$ cat src/rtl/hybrid_pkg.sv
// rtl/hybrid_pkg.sv - shared state encoding and default timing constants for the hybrid controller
package hybrid_pkg;

    localparam int DEAD_TIME_DEF = 50;
    localparam int MIN_ON_DEF    = 100;
    localparam int CNT_W_DEF     = 16;

    typedef enum logic [2:0] {
        OFF     = 3'd0,
        DT_TO_H = 3'd1,
        H_ON    = 3'd2,
        DT_TO_L = 3'd3,
        L_ON    = 3'd4
    } state_e;

endpackage

$ cat src/rtl/dead_time_gate_driver_if.sv
// rtl/dead_time_gate_driver_if.sv - sigma/enable inputs and gate/debug outputs of the gate driver
interface dead_time_gate_driver_if
    import hybrid_pkg::*;
#(
    parameter int CNT_W = CNT_W_DEF
);
    logic             i_enable;
    logic             i_sigma;
    logic             o_gate_H;
    logic             o_gate_L;
    logic             o_sigma_applied;
    logic [CNT_W-1:0] o_switch_count;
    logic [2:0]       o_state;

    modport master (
        output i_enable, i_sigma,
        input  o_gate_H, o_gate_L, o_sigma_applied, o_switch_count, o_state
    );

    modport slave (
        input  i_enable, i_sigma,
        output o_gate_H, o_gate_L, o_sigma_applied, o_switch_count, o_state
    );
endinterface

$ cat src/rtl/sigma_sync.sv
// rtl/sigma_sync.sv - two-flop synchroniser bringing sigma in from an asynchronous source
module sigma_sync (
    input  logic i_clock,
    input  logic i_RESET,
    input  logic sigma_i,
    output logic sigma_o
);
    logic meta_q;
    logic sync_q;

    always_ff @(posedge i_clock) begin
        if (!i_RESET) begin
            meta_q <= 1'b0;
            sync_q <= 1'b0;
        end else begin
            meta_q <= sigma_i;
            sync_q <= meta_q;
        end
    end

    assign sigma_o = sync_q;
endmodule

$ cat src/rtl/dead_time_gate_driver.sv
// rtl/dead_time_gate_driver.sv - complementary gate driver with dead time and minimum on-time
// Optional: define SIGMA_SYNC_EN to pass i_sigma through a two-flop synchroniser first.
module dead_time_gate_driver
    import hybrid_pkg::*;
#(
    parameter int DEAD_TIME = DEAD_TIME_DEF,
    parameter int MIN_ON    = MIN_ON_DEF,
    parameter int CNT_W     = CNT_W_DEF
) (
    input  logic                    i_clock,
    input  logic                    i_RESET,
    dead_time_gate_driver_if.slave  bus
);
    if (DEAD_TIME < 1) begin : g_bad_dead_time
        $error("DEAD_TIME must be >= 1");
    end
    if (MIN_ON < 1) begin : g_bad_min_on
        $error("MIN_ON must be >= 1");
    end
    if (((64'd1 << CNT_W) <= 64'(DEAD_TIME)) || ((64'd1 << CNT_W) <= 64'(MIN_ON))) begin : g_bad_cnt_w
        $error("CNT_W too narrow for DEAD_TIME/MIN_ON");
    end

    localparam logic [CNT_W-1:0] DT_LAST = CNT_W'(DEAD_TIME - 1);
    localparam logic [CNT_W-1:0] ON_LAST = CNT_W'(MIN_ON - 1);
    localparam logic [CNT_W-1:0] CNT_ONE = CNT_W'(1);

    logic sigma_s;

`ifdef SIGMA_SYNC_EN
    sigma_sync u_sigma_sync (
        .i_clock (i_clock),
        .i_RESET (i_RESET),
        .sigma_i (bus.i_sigma),
        .sigma_o (sigma_s)
    );
`else
    assign sigma_s = bus.i_sigma;
`endif

    state_e           state_q;
    logic [CNT_W-1:0] timer_q;
    logic [CNT_W-1:0] count_q;
    logic             gate_h_q;
    logic             gate_l_q;
    logic             applied_q;

    // Gates are only ever set on entry to an ON state and cleared on leaving it,
    // so both-high cannot occur even transiently.
    always_ff @(posedge i_clock) begin
        if (!i_RESET) begin
            state_q   <= OFF;
            timer_q   <= '0;
            count_q   <= '0;
            gate_h_q  <= 1'b0;
            gate_l_q  <= 1'b0;
            applied_q <= 1'b0;
        end else if (!bus.i_enable) begin
            state_q  <= OFF;
            timer_q  <= '0;
            gate_h_q <= 1'b0;
            gate_l_q <= 1'b0;
        end else begin
            case (state_q)
                OFF: begin
                    state_q  <= sigma_s ? DT_TO_H : DT_TO_L;
                    timer_q  <= '0;
                    gate_h_q <= 1'b0;
                    gate_l_q <= 1'b0;
                end
                DT_TO_H: begin
                    if (timer_q == DT_LAST) begin
                        state_q   <= H_ON;
                        timer_q   <= '0;
                        gate_h_q  <= 1'b1;
                        applied_q <= 1'b1;
                        count_q   <= count_q + CNT_ONE;
                    end else begin
                        timer_q <= timer_q + CNT_ONE;
                    end
                end
                DT_TO_L: begin
                    if (timer_q == DT_LAST) begin
                        state_q   <= L_ON;
                        timer_q   <= '0;
                        gate_l_q  <= 1'b1;
                        applied_q <= 1'b0;
                        count_q   <= count_q + CNT_ONE;
                    end else begin
                        timer_q <= timer_q + CNT_ONE;
                    end
                end
                // A request before MIN_ON is not latched; it simply wins once the timer saturates.
                H_ON: begin
                    if (!sigma_s && timer_q == ON_LAST) begin
                        state_q  <= DT_TO_L;
                        timer_q  <= '0;
                        gate_h_q <= 1'b0;
                    end else if (timer_q != ON_LAST) begin
                        timer_q <= timer_q + CNT_ONE;
                    end
                end
                L_ON: begin
                    if (sigma_s && timer_q == ON_LAST) begin
                        state_q  <= DT_TO_H;
                        timer_q  <= '0;
                        gate_l_q <= 1'b0;
                    end else if (timer_q != ON_LAST) begin
                        timer_q <= timer_q + CNT_ONE;
                    end
                end
                default: begin
                    state_q  <= OFF;
                    timer_q  <= '0;
                    gate_h_q <= 1'b0;
                    gate_l_q <= 1'b0;
                end
            endcase
        end
    end

    assign bus.o_gate_H        = gate_h_q;
    assign bus.o_gate_L        = gate_l_q;
    assign bus.o_sigma_applied = applied_q;
    assign bus.o_switch_count  = count_q;
    assign bus.o_state         = state_q;
endmodule

$ cat src/flat_wrapper.sv
// flat-port wrapper written by rule: the top's interface ports become plain ports
module dead_time_gate_driver_flat import hybrid_pkg::*;
#(
    parameter int DEAD_TIME = DEAD_TIME_DEF,
    parameter int MIN_ON    = MIN_ON_DEF,
    parameter int CNT_W     = CNT_W_DEF
)
  (i_clock, i_RESET, bus_i_enable, bus_i_sigma, bus_o_gate_H, bus_o_gate_L, bus_o_sigma_applied, bus_o_switch_count, bus_o_state);
  dead_time_gate_driver_if #(.CNT_W(CNT_W)) bus_i ();
  input  logic i_clock;
  input  logic i_RESET;
  input wire logic [$bits(bus_i.i_enable)-1:0] bus_i_enable;
  input wire logic [$bits(bus_i.i_sigma)-1:0] bus_i_sigma;
  output wire logic [$bits(bus_i.o_gate_H)-1:0] bus_o_gate_H;
  output wire logic [$bits(bus_i.o_gate_L)-1:0] bus_o_gate_L;
  output wire logic [$bits(bus_i.o_sigma_applied)-1:0] bus_o_sigma_applied;
  output wire logic [$bits(bus_i.o_switch_count)-1:0] bus_o_switch_count;
  output wire logic [$bits(bus_i.o_state)-1:0] bus_o_state;
  assign bus_i.i_enable = bus_i_enable;
  assign bus_i.i_sigma = bus_i_sigma;
  assign bus_o_gate_H = bus_i.o_gate_H;
  assign bus_o_gate_L = bus_i.o_gate_L;
  assign bus_o_sigma_applied = bus_i.o_sigma_applied;
  assign bus_o_switch_count = bus_i.o_switch_count;
  assign bus_o_state = bus_i.o_state;
  dead_time_gate_driver #(.DEAD_TIME(DEAD_TIME), .MIN_ON(MIN_ON), .CNT_W(CNT_W)) u_core (.i_clock(i_clock), .i_RESET(i_RESET), .bus(bus_i));
endmodule
$ cat config.mk
export PLATFORM = ihp-sg13g2
export DESIGN_NAME = dead_time_gate_driver_flat
export DESIGN_NICKNAME = d
export VERILOG_FILES = /design/src/rtl/hybrid_pkg.sv /design/src/rtl/dead_time_gate_driver_if.sv /design/src/rtl/sigma_sync.sv /design/src/rtl/dead_time_gate_driver.sv /design/src/flat_wrapper.sv
export SDC_FILE = /design/constraint.sdc
export NUM_CORES = 1
export LEC_CHECK = 0
export BUFFER_PORTS_ARGS = -buffer_cell sg13g2_buf_2
export CORE_UTILIZATION = 30
export CTS_CLUSTER_DIAMETER = 40
export CTS_CLUSTER_SIZE = 7
export DETAILED_ROUTE_END_ITERATION = 7
export SYNTH_ARGS = -nofsm -noshare
export SYNTH_HDL_FRONTEND = slang
export SYNTH_SLANG_ARGS = --single-unit
$ cat constraint.sdc
create_clock -name i_clock -period 3.41 [get_ports i_clock]
set_clock_uncertainty 0.15 [all_clocks]
set_input_delay 0.682 -clock i_clock [delete_from_list [all_inputs] [get_ports i_clock]]
set_output_delay 0.682 -clock i_clock [all_outputs]
set_load 0.01 [all_outputs]
Word-level counts from Yosys, hierarchy flattened
Index checks and enable logic that the tools add are counted.
{"block": "totals", "memories": 0, "in_bits": 4, "regBits": 38, "mem_bits_ro": 0, "latch_bits": 0, "ramBits": 0, "out_inout_bits": 22}
{"block": "classes", "bitwise": 2, "shifts": 0, "n_mul": 0, "n_mux": 18, "n_div": 0, "n_addsub": 2, "reduce_logical": 14, "eq_ne": 11, "magnitude_cmp": 0}
{"cell": "16-bit two-way mux", "n": 4}
{"cell": "16-bit case mux with 3 select lines", "n": 1}
{"cell": "16-bit by 1-bit adder with 16-bit output, second input constant", "n": 2}
{"cell": "16-bit by 6-bit == test with 1-bit output, second input constant", "n": 1}
{"cell": "16-bit by 7-bit == test with 1-bit output, second input constant", "n": 1}
{"cell": "16-bit by 7-bit inequality test with 1-bit output, second input constant", "n": 1}
{"cell": "3-bit case mux with 5 select lines", "n": 1}
{"cell": "3-bit two-way mux", "n": 4}
{"cell": "3-bit AND reduction", "n": 3}
{"cell": "2-bit by 1-bit inequality test with 1-bit output, second input constant", "n": 4}
{"cell": "4-bit AND reduction", "n": 2}
{"cell": "3-bit by 2-bit == test with 1-bit output, second input constant", "n": 2}
{"cell": "1-bit case mux with 3 select lines", "n": 2}
{"cell": "2-bit OR reduction", "n": 3}
{"cell": "1-bit two-way mux", "n": 4}
{"cell": "3-bit by 1-bit == test with 1-bit output, second input constant", "n": 1}
{"cell": "3-bit == test, second input constant", "n": 1}
{"cell": "3-bit logical NOT", "n": 1}
{"cell": "1-bit logical AND", "n": 2}
{"cell": "2-bit two-way mux", "n": 1}
{"cell": "1-bit NOT", "n": 2}
{"cell": "1-bit case mux with 2 select lines", "n": 1}
{"cell": "2-bit AND reduction", "n": 1}
{"cell": "2-bit nonzero test", "n": 1}
{"cell": "1-bit logical NOT", "n": 1}

Depth between registers and ports, before layout
Gate-level depths: netlist of run 1.
{"block": "logic_depth", "depth_word": 4, "mapped_depth": 7, "depth_no_buf": 5}

Least setup slack after synthesis of run 1
Ideal clock, no wire load.
{"block": "synth_path", "kind": "input port to flip-flop", "startpoint": "input bus_i_enable", "endpoint": "register u_core.count_q[11] (netlist: u_core.bus.o_switch_count[11])", "setup_slack_ns": 1.680, "arrival_time_ns": 1.454, "t_required_ns": 3.134, "path_stages": 6, "setup_time_ns": 0.126, "path_cell_list": "nand4_1 > or3_1 > or4_1 > buf_2 > or3_1 > a21oi_1"}
{"block": "synth_between", "elab_chain_len": 1}
{"element": "start: declaration", "line_no": "flat_wrapper.sv:12", "text": "input wire logic [$bits(bus_i.i_enable)-1:0] bus_i_enable;"}
{"element": "3-bit AND reduction (no source line)"}
{"element": "end signal: assignment", "line_no": "dead_time_gate_driver.sv:77", "text": "count_q <= count_q + CNT_ONE;"}
{"element": "end signal: assignment", "line_no": "dead_time_gate_driver.sv:88", "text": "count_q <= count_q + CNT_ONE;"}
{"element": "end: declaration", "line_no": "dead_time_gate_driver.sv:43", "text": "logic [CNT_W-1:0] count_q;"}
No other way between the ends.
A chain may end at the register's enable or synchronous reset.

Worst setup path after layout of run 1
{"block": "layout_path", "startpoint": "register u_core.timer_q[9]", "endpoint": "register u_core.count_q[14] (netlist: u_core.bus.o_switch_count[14])"}
{"block": "layout_between", "elab_chain_len": 2}
{"element": "start: declaration", "line_no": "dead_time_gate_driver.sv:42", "text": "logic [CNT_W-1:0] timer_q;"}
{"element": "start signal: assignment", "line_no": "dead_time_gate_driver.sv:79", "text": "timer_q <= timer_q + CNT_ONE;"}
{"element": "start signal: assignment", "line_no": "dead_time_gate_driver.sv:90", "text": "timer_q <= timer_q + CNT_ONE;"}
{"element": "start signal: assignment", "line_no": "dead_time_gate_driver.sv:100", "text": "timer_q <= timer_q + CNT_ONE;"}
{"element": "16-bit by 6-bit == test with 1-bit output", "line_no": "dead_time_gate_driver.sv:72, dead_time_gate_driver.sv:83"}
{"element": "3-bit AND reduction (no source line)"}
No other way between the ends.

==> reports/metrics.yaml, run 1 <==
route.vias.total: 1844
start_util_pct: 31.46
fin_ws_ns: 1.541
slew_headroom_pct: 86.14
cts_sinks: 38
tns_ns: 0
grt_max_degree: 9
cts_setup_buffers: 0
die-area_um2: 22310
layout-drive-gt1-share_pct: 11.53
grt_usage_pct: 4.611
antenna_cells: 0
root_buffer: "buf_4"
cap_violations: 0
status: "complete, no violations"
routedWlPerCell_um: 21.79
fin_nets: 325
powerDensity_nw_per_um2: 184.1
synth_cell_types: 29
hold_violations: 0
drv_fanout: 0
io_pins: 26
num_rows: 29
antenna_left: 0
cts_made_buffers: 9
critPathKind: "flop to flop"
dp_hpwl_mm: 5.308
drv_slew: 0
hold_path_class: "flop to flop"
synthesis.area_um2: 3923
synthCells: 248
dp_cells: 310
finalCriticalPeriod_ns: 1.869
cts.clk_slew.worst_paths_ns: 0.04
crit_arrival_ns: 1.82
cp-end-kind: "flop"
clockBufferDepth: 2
wl_mm: 6.995
io_buffers: 25
insertion_delay_ns: 0.22
globalRoute.totalOverflow: 0
fmax_mhz: 535.0
via_per_inst: 5.745
peakVddDrop_uv: 861.9
areaGrowthSynthToFinish_pct: 15.77
synth_area_per_cell_um2: 15.82
drc: 0
rsz0062_at_grt: "no"
power.leakage_nw: 501.2
grt_pass1_vias: 1874
utilization_pct: 36.42
min_period_over_period_pct: 54.81
final_cell_count_no_fill: 321
cp_max_fo: 8
cts_tree: "built"
drt_pre_antenna_iters: 4
pre_cts_ws_ns: 1.491
setup_viol: 0
worstPathRequired_ns: 3.36
yosysSeqAreaShare_pct: 47.46
yosysWarnings: 1
place.gp.congestion: 0.4906
power_mw: 0.8359
startpoint_type: "flop"
cts_max_level: 3
tightest_slew_ns: 0.3476
ctsResizeCount: 0
cts_hold_buf: 0
grt_pass1_wl_mm: 11.40
grt_antenna_before_repair: 0
fp.dieW_um: 149.4
ys_ff_latch: 38
die_h_um: 149.4
core_area_um2: 12470
first_iter_violations: 153
taps: 0
==> synth_stat cells <==
| library cell | n | area, um2 |
|---|---|---|
| nor3_1 | 14 | 127.0 |
| buf_1 | 6 | 43.55 |
| dfrbpq_1 | 38 | 1862 |
| nand2_1 | 20 | 145.2 |
| and2_1 | 6 | 54.43 |
| inv_1 | 13 | 70.76 |
| xnor2_1 | 8 | 116.1 |
| nand3_1 | 14 | 127.0 |
| nor4_2 | 3 | 65.32 |
| nor2_1 | 27 | 196.0 |
| or2_1 | 2 | 18.14 |
| buf_4 | 2 | 29.03 |
| a221oi_1 | 3 | 43.55 |
| nand4_1 | 10 | 108.9 |
| a21oi_1 | 16 | 145.2 |
| nand3b_1 | 3 | 38.10 |
| mux2_1 | 3 | 54.43 |
| buf_2 | 2 | 18.14 |
| or3_1 | 7 | 88.91 |
| xor2_1 | 10 | 145.2 |
| and3_1 | 1 | 12.70 |
| tiehi | 1 | 7.258 |
| a22oi_1 | 1 | 10.85 |
| nand2b_1 | 6 | 54.43 |
| a21o_1 | 5 | 63.50 |
| nor4_1 | 6 | 65.32 |
| or4_1 | 4 | 58.06 |
| o21ai_1 | 15 | 136.1 |
| nor2b_1 | 2 | 18.14 |
==> per-layer routing <==
metal,global-route usage (%),wire [um],up-vias
Metal2,12.23,3933,818
Metal3,6.793,2958,25
Metal5,0,0,-
Metal1,-,-,1001
Metal4,0.04140,103,0
==> per-stage QoR <==
step | cell area (um2) | hold slack, ns
3_5_place_dp | 4400 | 0.1760
3_3_place_gp | 4400 | 0.1669
2_1_floorplan | 4191 | 0.1490
5_1_grt | 4541 | 0.2096
4_1_cts | 4541 | 0.1917
6_report | 4541 | 0.1881
==> layout make-up <==
cell class | count | area, um2
repair buffers | 35 | 299.4
inverters | 13 | 70.76
clock inverters | 2 | 10.89
clock buffers | 9 | 130.6
multi-input cells | 186 | 1892
tie cells | 38 | 275.8
fillers | 831 | 7929
flip-flops and latches | 38 | 1862
==> where the power goes <==
group	internal, mW	switching [mW]
clock	0.0985	0.104
combinational	0.00787	0.0197
sequential	0.604	0.00144
==> cell families (layout without fill, tap and decap cells) <==
logic type                count (synthesis)  in the layout  share of synthesized area, %
muxes                                     3              3                         1.388
buffers and inverters                    23             59                         4.117
xor gates and xnor gates                 18             18                         6.661
DFF                                      38             38                         47.46
AOI/OAI and AO/OA                        40             40                         10.17
and+or+nand+nor                         125            125                         30.02
other                                     1             38                        0.1850
==> cell usage in the layout, fill, tap and decap left out, drive strengths merged, types with 6 or more instances in the layout <==
cell    netlist  routed
a21oi        16      16
and2          6       6
nand2b        6       6
xor2         10      10
nor3         14      14
nor2         27      27
tiehi         1      38
o21ai        15      15
or3           7       7
inv          13      15
nand3        14      14
nor4          9       9
nand2        20      20
dfrbpq       38      38
nand4        10      10
buf          10      44
xnor2         8       8
==> path summary, 6_finish.rpt <==
kind                                start                                    endpoint  slack [ns]  depth (start not counted)
min          u_core.timer_q[8]$_SDFF_PN0_                u_core.timer_q[8]$_SDFF_PN0_        0.19                          2
max reg2reg  u_core.timer_q[9]$_SDFF_PN0_  u_core.bus.o_switch_count[14]$_SDFFE_PN0P_        1.54                          7
min reg2reg  u_core.timer_q[8]$_SDFF_PN0_                u_core.timer_q[8]$_SDFF_PN0_        0.19                          2
max          u_core.timer_q[9]$_SDFF_PN0_  u_core.bus.o_switch_count[14]$_SDFFE_PN0P_        1.54                          7
==> sequential cells by signal, summed over array words and instances, names as in the netlist <==
signal and flops:
u_core.bus.o_switch_count 16, u_core.timer_q 16, u_core.bus.o_state 3, u_core.bus.o_gate_H 1
u_core.bus.o_gate_L 1, u_core.bus.o_sigma_applied 1
==> worst max-delay path, stage by stage, from the launching register on <==
cell	delay, ns
dfrbpq_1	0.24
nor4_1	0.24
nand3_1	0.23
buf_1	0.19
or4_1	0.31
buf_1	0.15
or3_1	0.16
a21oi_1	0.07
Power figures use the tool's default switching activity.
==> run 2: changes to the inputs <==
Clock period 3.41 ns to 1.87 ns, I/O delays scaled along.
==> run 2 against run 1 <==
Cell count increased by 0.93%. Combinational power increased by 82%. Setup slack got worse by 1.4 ns. Clock power increased by 79%.
==> reports/metrics.yaml, run 2 (synthesis results as in run 1) <==
status: "complete, no violations"
io_pins: 26  # unchanged
final_cell_count_no_fill: 324  # +0.93%
grt_pass1_vias: 1840  # -1.8%
endpoint: "u_core.bus.o_switch_count[5]$_SDFFE_PN0P_"
place.gp.congestion: 0.4888  # -0.37%
crit_cells: 6  # -1
slew_headroom_pct: 86.93  # +0.79 points
root_buffer: "buf_4"
cts_hold_buf: 0  # unchanged
cts_sinks: 38  # unchanged
grt_pass1_wl_mm: 10.78  # -5.5%
globalRoute.totalOverflow: 0  # unchanged
fmax_mhz: 593.2  # +11%
via_per_inst: 5.627  # -2.1%
rr_worst_depth: 6  # -1
drv_slew: 0  # unchanged
die-area_um2: 22310  # unchanged
layout-drive-gt1-share_pct: 11.73  # +0.20 points
die_h_um: 149.4  # unchanged
grt_usage_pct: 4.352  # -0.26 points
areaGrowthSynthToFinish_pct: 16.37
p_switching_mw: 0.2219  # +77%
r2r-start: "u_core.timer_q[9]$_SDFF_PN0_"
clockBufferDepth: 2  # unchanged
drt_pre_antenna_iters: 4  # unchanged
powerDensity_nw_per_um2: 332.4  # +81%
clkPwrFrac_pct: 23.9  # -0.4 points
fin_ws_ns: 0.1841  # -1.357 ns
cts_made_buffers: 9  # unchanged
p_int_mw: 1.295  # +82%
worst-path-buf-inv: 1  # -1
hp-start: "u_core.bus.o_switch_count[11]$_SDFFE_PN0P_"
cpLargestDelayFamily: "simple AND/OR/NAND/NOR gates"
cp_cell_sequence: "nor4_1, nand3_1, or4_1, buf_1, or3_1, a21oi_1"
tns_ns: 0  # unchanged
first_iter_violations: 119  # -22%
num_rows: 29  # unchanged
p_sw_share_pct: 14.62  # -0.39 points
power.leakage_nw: 506.3  # +1.0%
tightest_slew_ns: 0.3278  # -0.01984 ns
post_dp_cell_area_um2: 4414  # +0.33%
io_buffers: 25  # unchanged
routedWlPerCell_um: 20.23  # -7.1%
cts_tree: "built"
comb_power_share_pct: 3.3  # about the same
cp-end-kind: "flop"
seqPwrFrac_pct: 72.8  # +0.4 points
insertion_delay_ns: 0.23  # about the same
route.vias.total: 1823  # -1.1%
hold_path_class: "flop to flop"
fp.dieW_um: 149.4  # unchanged
critPathKind: "flop to flop"
whs_path_depth: 2  # unchanged
startpoint: "u_core.timer_q[9]$_SDFF_PN0_"
finalCriticalPeriod_ns: 1.686  # -0.1831 ns
cp_max_fo: 8  # unchanged
r2r_end: "u_core.bus.o_switch_count[5]$_SDFFE_PN0P_"
start_util_pct: 31.46  # unchanged
cap_violations: 0  # unchanged
drc: 0  # unchanged
setup_viol: 0  # unchanged
pre_cts_ws_ns: 0.1406  # -1.351 ns
final_cell_mix: "38 x dfrbpq_1, 38 x tiehi, 27 x nor2_1, 26 x buf_2, 20 x nand2_1"
hold_violations: 0  # unchanged
rsz0062_at_grt: "no"
antenna_left: 0  # unchanged
crit_arrival_ns: 1.64  # -0.18 ns
grt_antenna_before_repair: 0  # unchanged
power_mw: 1.517  # +82%
drv_fanout: 0  # unchanged
dp_hpwl_mm: 5.037  # -5.1%
core_area_um2: 12470  # unchanged
holdWs_ns: 0.1842  # -0.003936 ns
grt_max_degree: 9  # unchanged
min_period_over_period_pct: 90.15  # +35 points
startpoint_type: "flop"
taps: 0  # unchanged
worstPathRequired_ns: 1.82  # -1.54 ns
cts.clk_slew.worst_paths_ns: 0.04  # about the same
fin_nets: 328  # +0.92%
cts_max_level: 3  # unchanged
r2r_slack_ns: 0.18  # -1.36 ns
utilization_pct: 36.61  # +0.19 points
critical_path.max_stage_delay_ns: 0.34  # +0.03 ns
antenna_cells: 0  # unchanged
peakVddDrop_uv: 3500  # +310%
wl_mm: 6.556  # -6.3%
critical-path-slowest-cell: "or4_1"
finalInstanceArea_um2: 4565  # +0.52%
dp_cells: 312  # +0.65%
## run 2: cell count changes in the layout (fill, tap and decap cells not counted)
cell and delta:
buf_2 +1, buf_1 +2
## run 2: layout make-up
type / instances / area [um2]
flip-flops and latches: 38 / 1862
inverters: 13 / 70.76
repair buffers: 38 / 323.0
clock inverters: 2 / 10.89
clock buffers: 9 / 130.6
tie cells: 38 / 275.8
fillers: 812 / 7905
multi-input cells: 186 / 1892
## run 2: worst min path at each step
stage / slack, ns / end
floorplan: 0.15 / u_core.timer_q[0]$_SDFF_PN0_
global placement: 0.17 / u_core.bus.o_switch_count[10]$_SDFFE_PN0P_
detailed placement: 0.17 / u_core.bus.o_switch_count[2]$_SDFFE_PN0P_
CTS: 0.19 / u_core.bus.o_switch_count[11]$_SDFFE_PN0P_
global route: 0.19 / u_core.bus.o_sigma_applied$_SDFFE_PN0P_
finish: 0.18 / u_core.bus.o_switch_count[11]$_SDFFE_PN0P_
## run 2: power groups by stage
| stage | Combinational (mW) | Clock, mW | Sequential [mW] |
|---|---|---|---|
| after global placement | 0.0491 | 0 | 1.12 |
| after floorplan | 0.0340 | 0 | 1.12 |
| after CTS | 0.0493 | 0.380 | 1.10 |
| after global routing | 0.0578 | 0.414 | 1.10 |
| final | 0.0503 | 0.363 | 1.10 |
| after detailed placement | 0.0490 | 0 | 1.12 |
## run 2: repair_timing
action / 4_1_cts / 5_1_grt
gates resized for setup: 0 / 0
endpoints found under the setup margin: 0 / 4
setup buffers: 0 / 1
## run 2: worst reg2reg max path, stage delays in order (launching register included)
cell	delay, ns
dfrbpq_1	0.24
nor4_1	0.24
nand3_1	0.23
or4_1	0.34
buf_1	0.14
or3_1	0.16
a21oi_1	0.07
## run 2: routing by layer
layer / up-vias / routed length (um) / GRT usage, %
Metal5: - / 0 / 0
Metal4: 0 / 124 / 0
Metal2: 788 / 3511 / 10.87
Metal1: 1010 / - / -
Metal3: 25 / 2920 / 6.969
==> run 3: changes to the inputs <==
Settings changed: CELL_PAD_IN_SITES_DETAIL_PLACEMENT set to 1, CELL_PAD_IN_SITES_GLOBAL_PLACEMENT set to 1, PLACE_DENSITY_LB_ADDON set to 0.1.
==> run 3 against run 2 <==
Die area unchanged. Total power increased by 0.63%. Global-route usage increased by 0.46 points. Setup slack got worse by 0.029 ns. Via count increased by 0.99%. Cell count increased by 1.5%. Combinational power increased by 6.2%. Flip-flop and latch count unchanged. Largest power group unchanged. Sequential power about the same.
==> reports/metrics.yaml, run 3 (synthesis results as in run 1) <==
fmax_mhz: 583.3  # -1.7%
cp-end-kind: "flop"
final_cell_count_no_fill: 329  # +1.5%
cts_max_level: 3  # unchanged
n_fill_cell: 909  # +12%
worstPathRequired_ns: 1.84  # +0.02 ns
seqPwrFrac_pct: 72.2  # -0.6 points
hold_violations: 0  # unchanged
via_per_inst: 5.596  # -0.55%
critPathKind: "flop to flop"
holdWs_ns: 0.1827  # -0.001488 ns
slew_headroom_pct: 86.78  # -0.14 points
peakVddDrop_uv: 2347  # -33%
die-area_um2: 22310  # unchanged
first_iter_violations: 61  # -49%
grt_antenna_before_repair: 0  # unchanged
drv_fanout: 0  # unchanged
p_sw_share_pct: 15.11  # +0.49 points
min_period_over_period_pct: 91.68  # +1.5 points
comb_power_share_pct: 3.5  # +0.2 points
rsz0062_at_grt: "no"
hp-start: "u_core.timer_q[15]$_SDFF_PN0_"
taps: 0  # unchanged
r2r_slack_ns: 0.16  # -0.03 ns
start_util_pct: 31.46  # unchanged
fp.dieW_um: 149.4  # unchanged
final_cell_mix: "38 x dfrbpq_1, 38 x tiehi, 27 x nor2_1, 27 x buf_2, 20 x nand2_1"
place.gp.congestion: 0.4881  # -0.14%
finalCriticalPeriod_ns: 1.714  # +0.02852 ns
tightest_slew_ns: 0.3314  # +0.003601 ns
die_h_um: 149.4  # unchanged
metal2Wirelength_mm: 4.149  # +18%
routedWlPerCell_um: 22.32  # +10%
drv_slew: 0  # unchanged
antenna_left: 0  # unchanged
ctsResizeCount: 0  # unchanged
cp_max_fo: 8  # unchanged
io_pins: 26  # unchanged
areaGrowthSynthToFinish_pct: 17.53
tns_ns: 0  # unchanged
dp_cells: 317  # +1.6%
r2r-start: "u_core.timer_q[9]$_SDFF_PN0_"
hold_path_class: "flop to flop"
grt_usage_pct: 4.814  # +0.46 points
startpoint: "u_core.timer_q[9]$_SDFF_PN0_"
cts_tree: "built"
antenna_cells: 0  # unchanged
crit_arrival_ns: 1.68  # +0.04 ns
dr_wl_metal3_mm: 3.191  # +9.3%
route.vias.total: 1841  # +0.99%
fin_ws_ns: 0.1556  # -0.02852 ns
utilization_pct: 36.97  # +0.36 points
cts_sinks: 38  # unchanged
power.leakage_nw: 475.0  # -6.2%
io_buffers: 25  # unchanged
wl_metal4_um: 1  # -99%
dp_hpwl_mm: 5.682  # +13%
wl_mm: 7.342  # +12%
cap_violations: 0  # unchanged
drt_pre_antenna_iters: 4  # unchanged
grt_max_degree: 9  # unchanged
cts.clk_slew.worst_paths_ns: 0.04  # about the same
startpoint_type: "flop"
drc: 0  # unchanged
top_layer_used: "Metal4"
clkPwrFrac_pct: 24.3  # +0.4 points
root_buffer: "buf_4"
grt_pass1_vias: 1980  # +7.6%
layout-drive-gt1-share_pct: 12.16  # +0.43 points
powerDensity_nw_per_um2: 331.2  # -0.36%
globalRoute.totalOverflow: 0  # unchanged
grt_pass1_wl_mm: 12.02  # +12%
insertion_delay_ns: 0.23  # about the same
clockBufferDepth: 2  # unchanged
fin_nets: 333  # +1.5%
pre_cts_ws_ns: 0.1086  # -0.03202 ns
num_rows: 29  # unchanged
setup_viol: 0  # unchanged
cts_hold_buf: 0  # unchanged
status: "complete, no violations"
cts_made_buffers: 9  # unchanged
core_area_um2: 12470  # unchanged
p_int_mw: 1.296  # about the same
p_switching_mw: 0.2307  # +4.0%
[run 3: cell count changes in the layout (fill, tap and decap cells not counted), sizes merged]
| cell | change |
|---|---|
| buf | +5 |
[run 3: power by group through the flow]
stage / sequential [mW] / combinational (mW) / clock, mW
6_report: 1.10 / 0.0534 / 0.371
5_1_grt: 1.10 / 0.0613 / 0.422
4_1_cts: 1.10 / 0.0531 / 0.389
3_5_place_dp: 1.12 / 0.0530 / 0
3_3_place_gp: 1.12 / 0.0534 / 0
2_1_floorplan: 1.12 / 0.0340 / 0
[run 3: critical path, stage by stage (launching register included)]
cell	delay [ns]
dfrbpq_1	0.24
nor4_1	0.26
nand3_1	0.12
buf_4	0.11
buf_1	0.10
buf_1	0.13
nor3_1	0.21
mux2_1	0.21
and2_1	0.07
[run 3: area by class of cell]
class	instances	area, um2	area share [%]
Timing Repair Buffer	43	368.3	7.989
Clock inverter	2	10.89	0.2361
Inverter	13	70.76	1.535
Multi-Input combinational cell	186	1892	41.05
Tie cell	38	275.8	5.982
Sequential cell	38	1862	40.38
Clock buffer	9	130.6	2.834
[run 3: metrics by stage]
step | cell area [um2] | power [mW]
final | 4610 | 1.527
after CTS | 4596 | 1.545
after global routing | 4610 | 1.585
after floorplan | 4191 | 1.151
after detailed placement | 4454 | 1.170
after global placement | 4454 | 1.170
[run 3: path summary, 6_finish.rpt]
kind / endpoint / depth (start not counted)
setup reg to reg: u_core.bus.o_sigma_applied$_SDFFE_PN0P_ / 8
setup / recovery: u_core.bus.o_sigma_applied$_SDFFE_PN0P_ / 8
hold reg to reg: u_core.timer_q[15]$_SDFF_PN0_ / 2
hold / removal: u_core.timer_q[15]$_SDFF_PN0_ / 2
[run 3: repair_timing]
action / CTS / global route
setup buffers: 0 / 1
endpoints found under the hold margin: 0 / 0
endpoints found under the setup margin: 0 / 4
[run 3: metal layers]
layer   up-vias  global-route usage [%]
Metal1     1021                       -
Metal2      818                   11.92
Metal3        2                   7.785
Metal4        0                       0
Metal5        -                       0
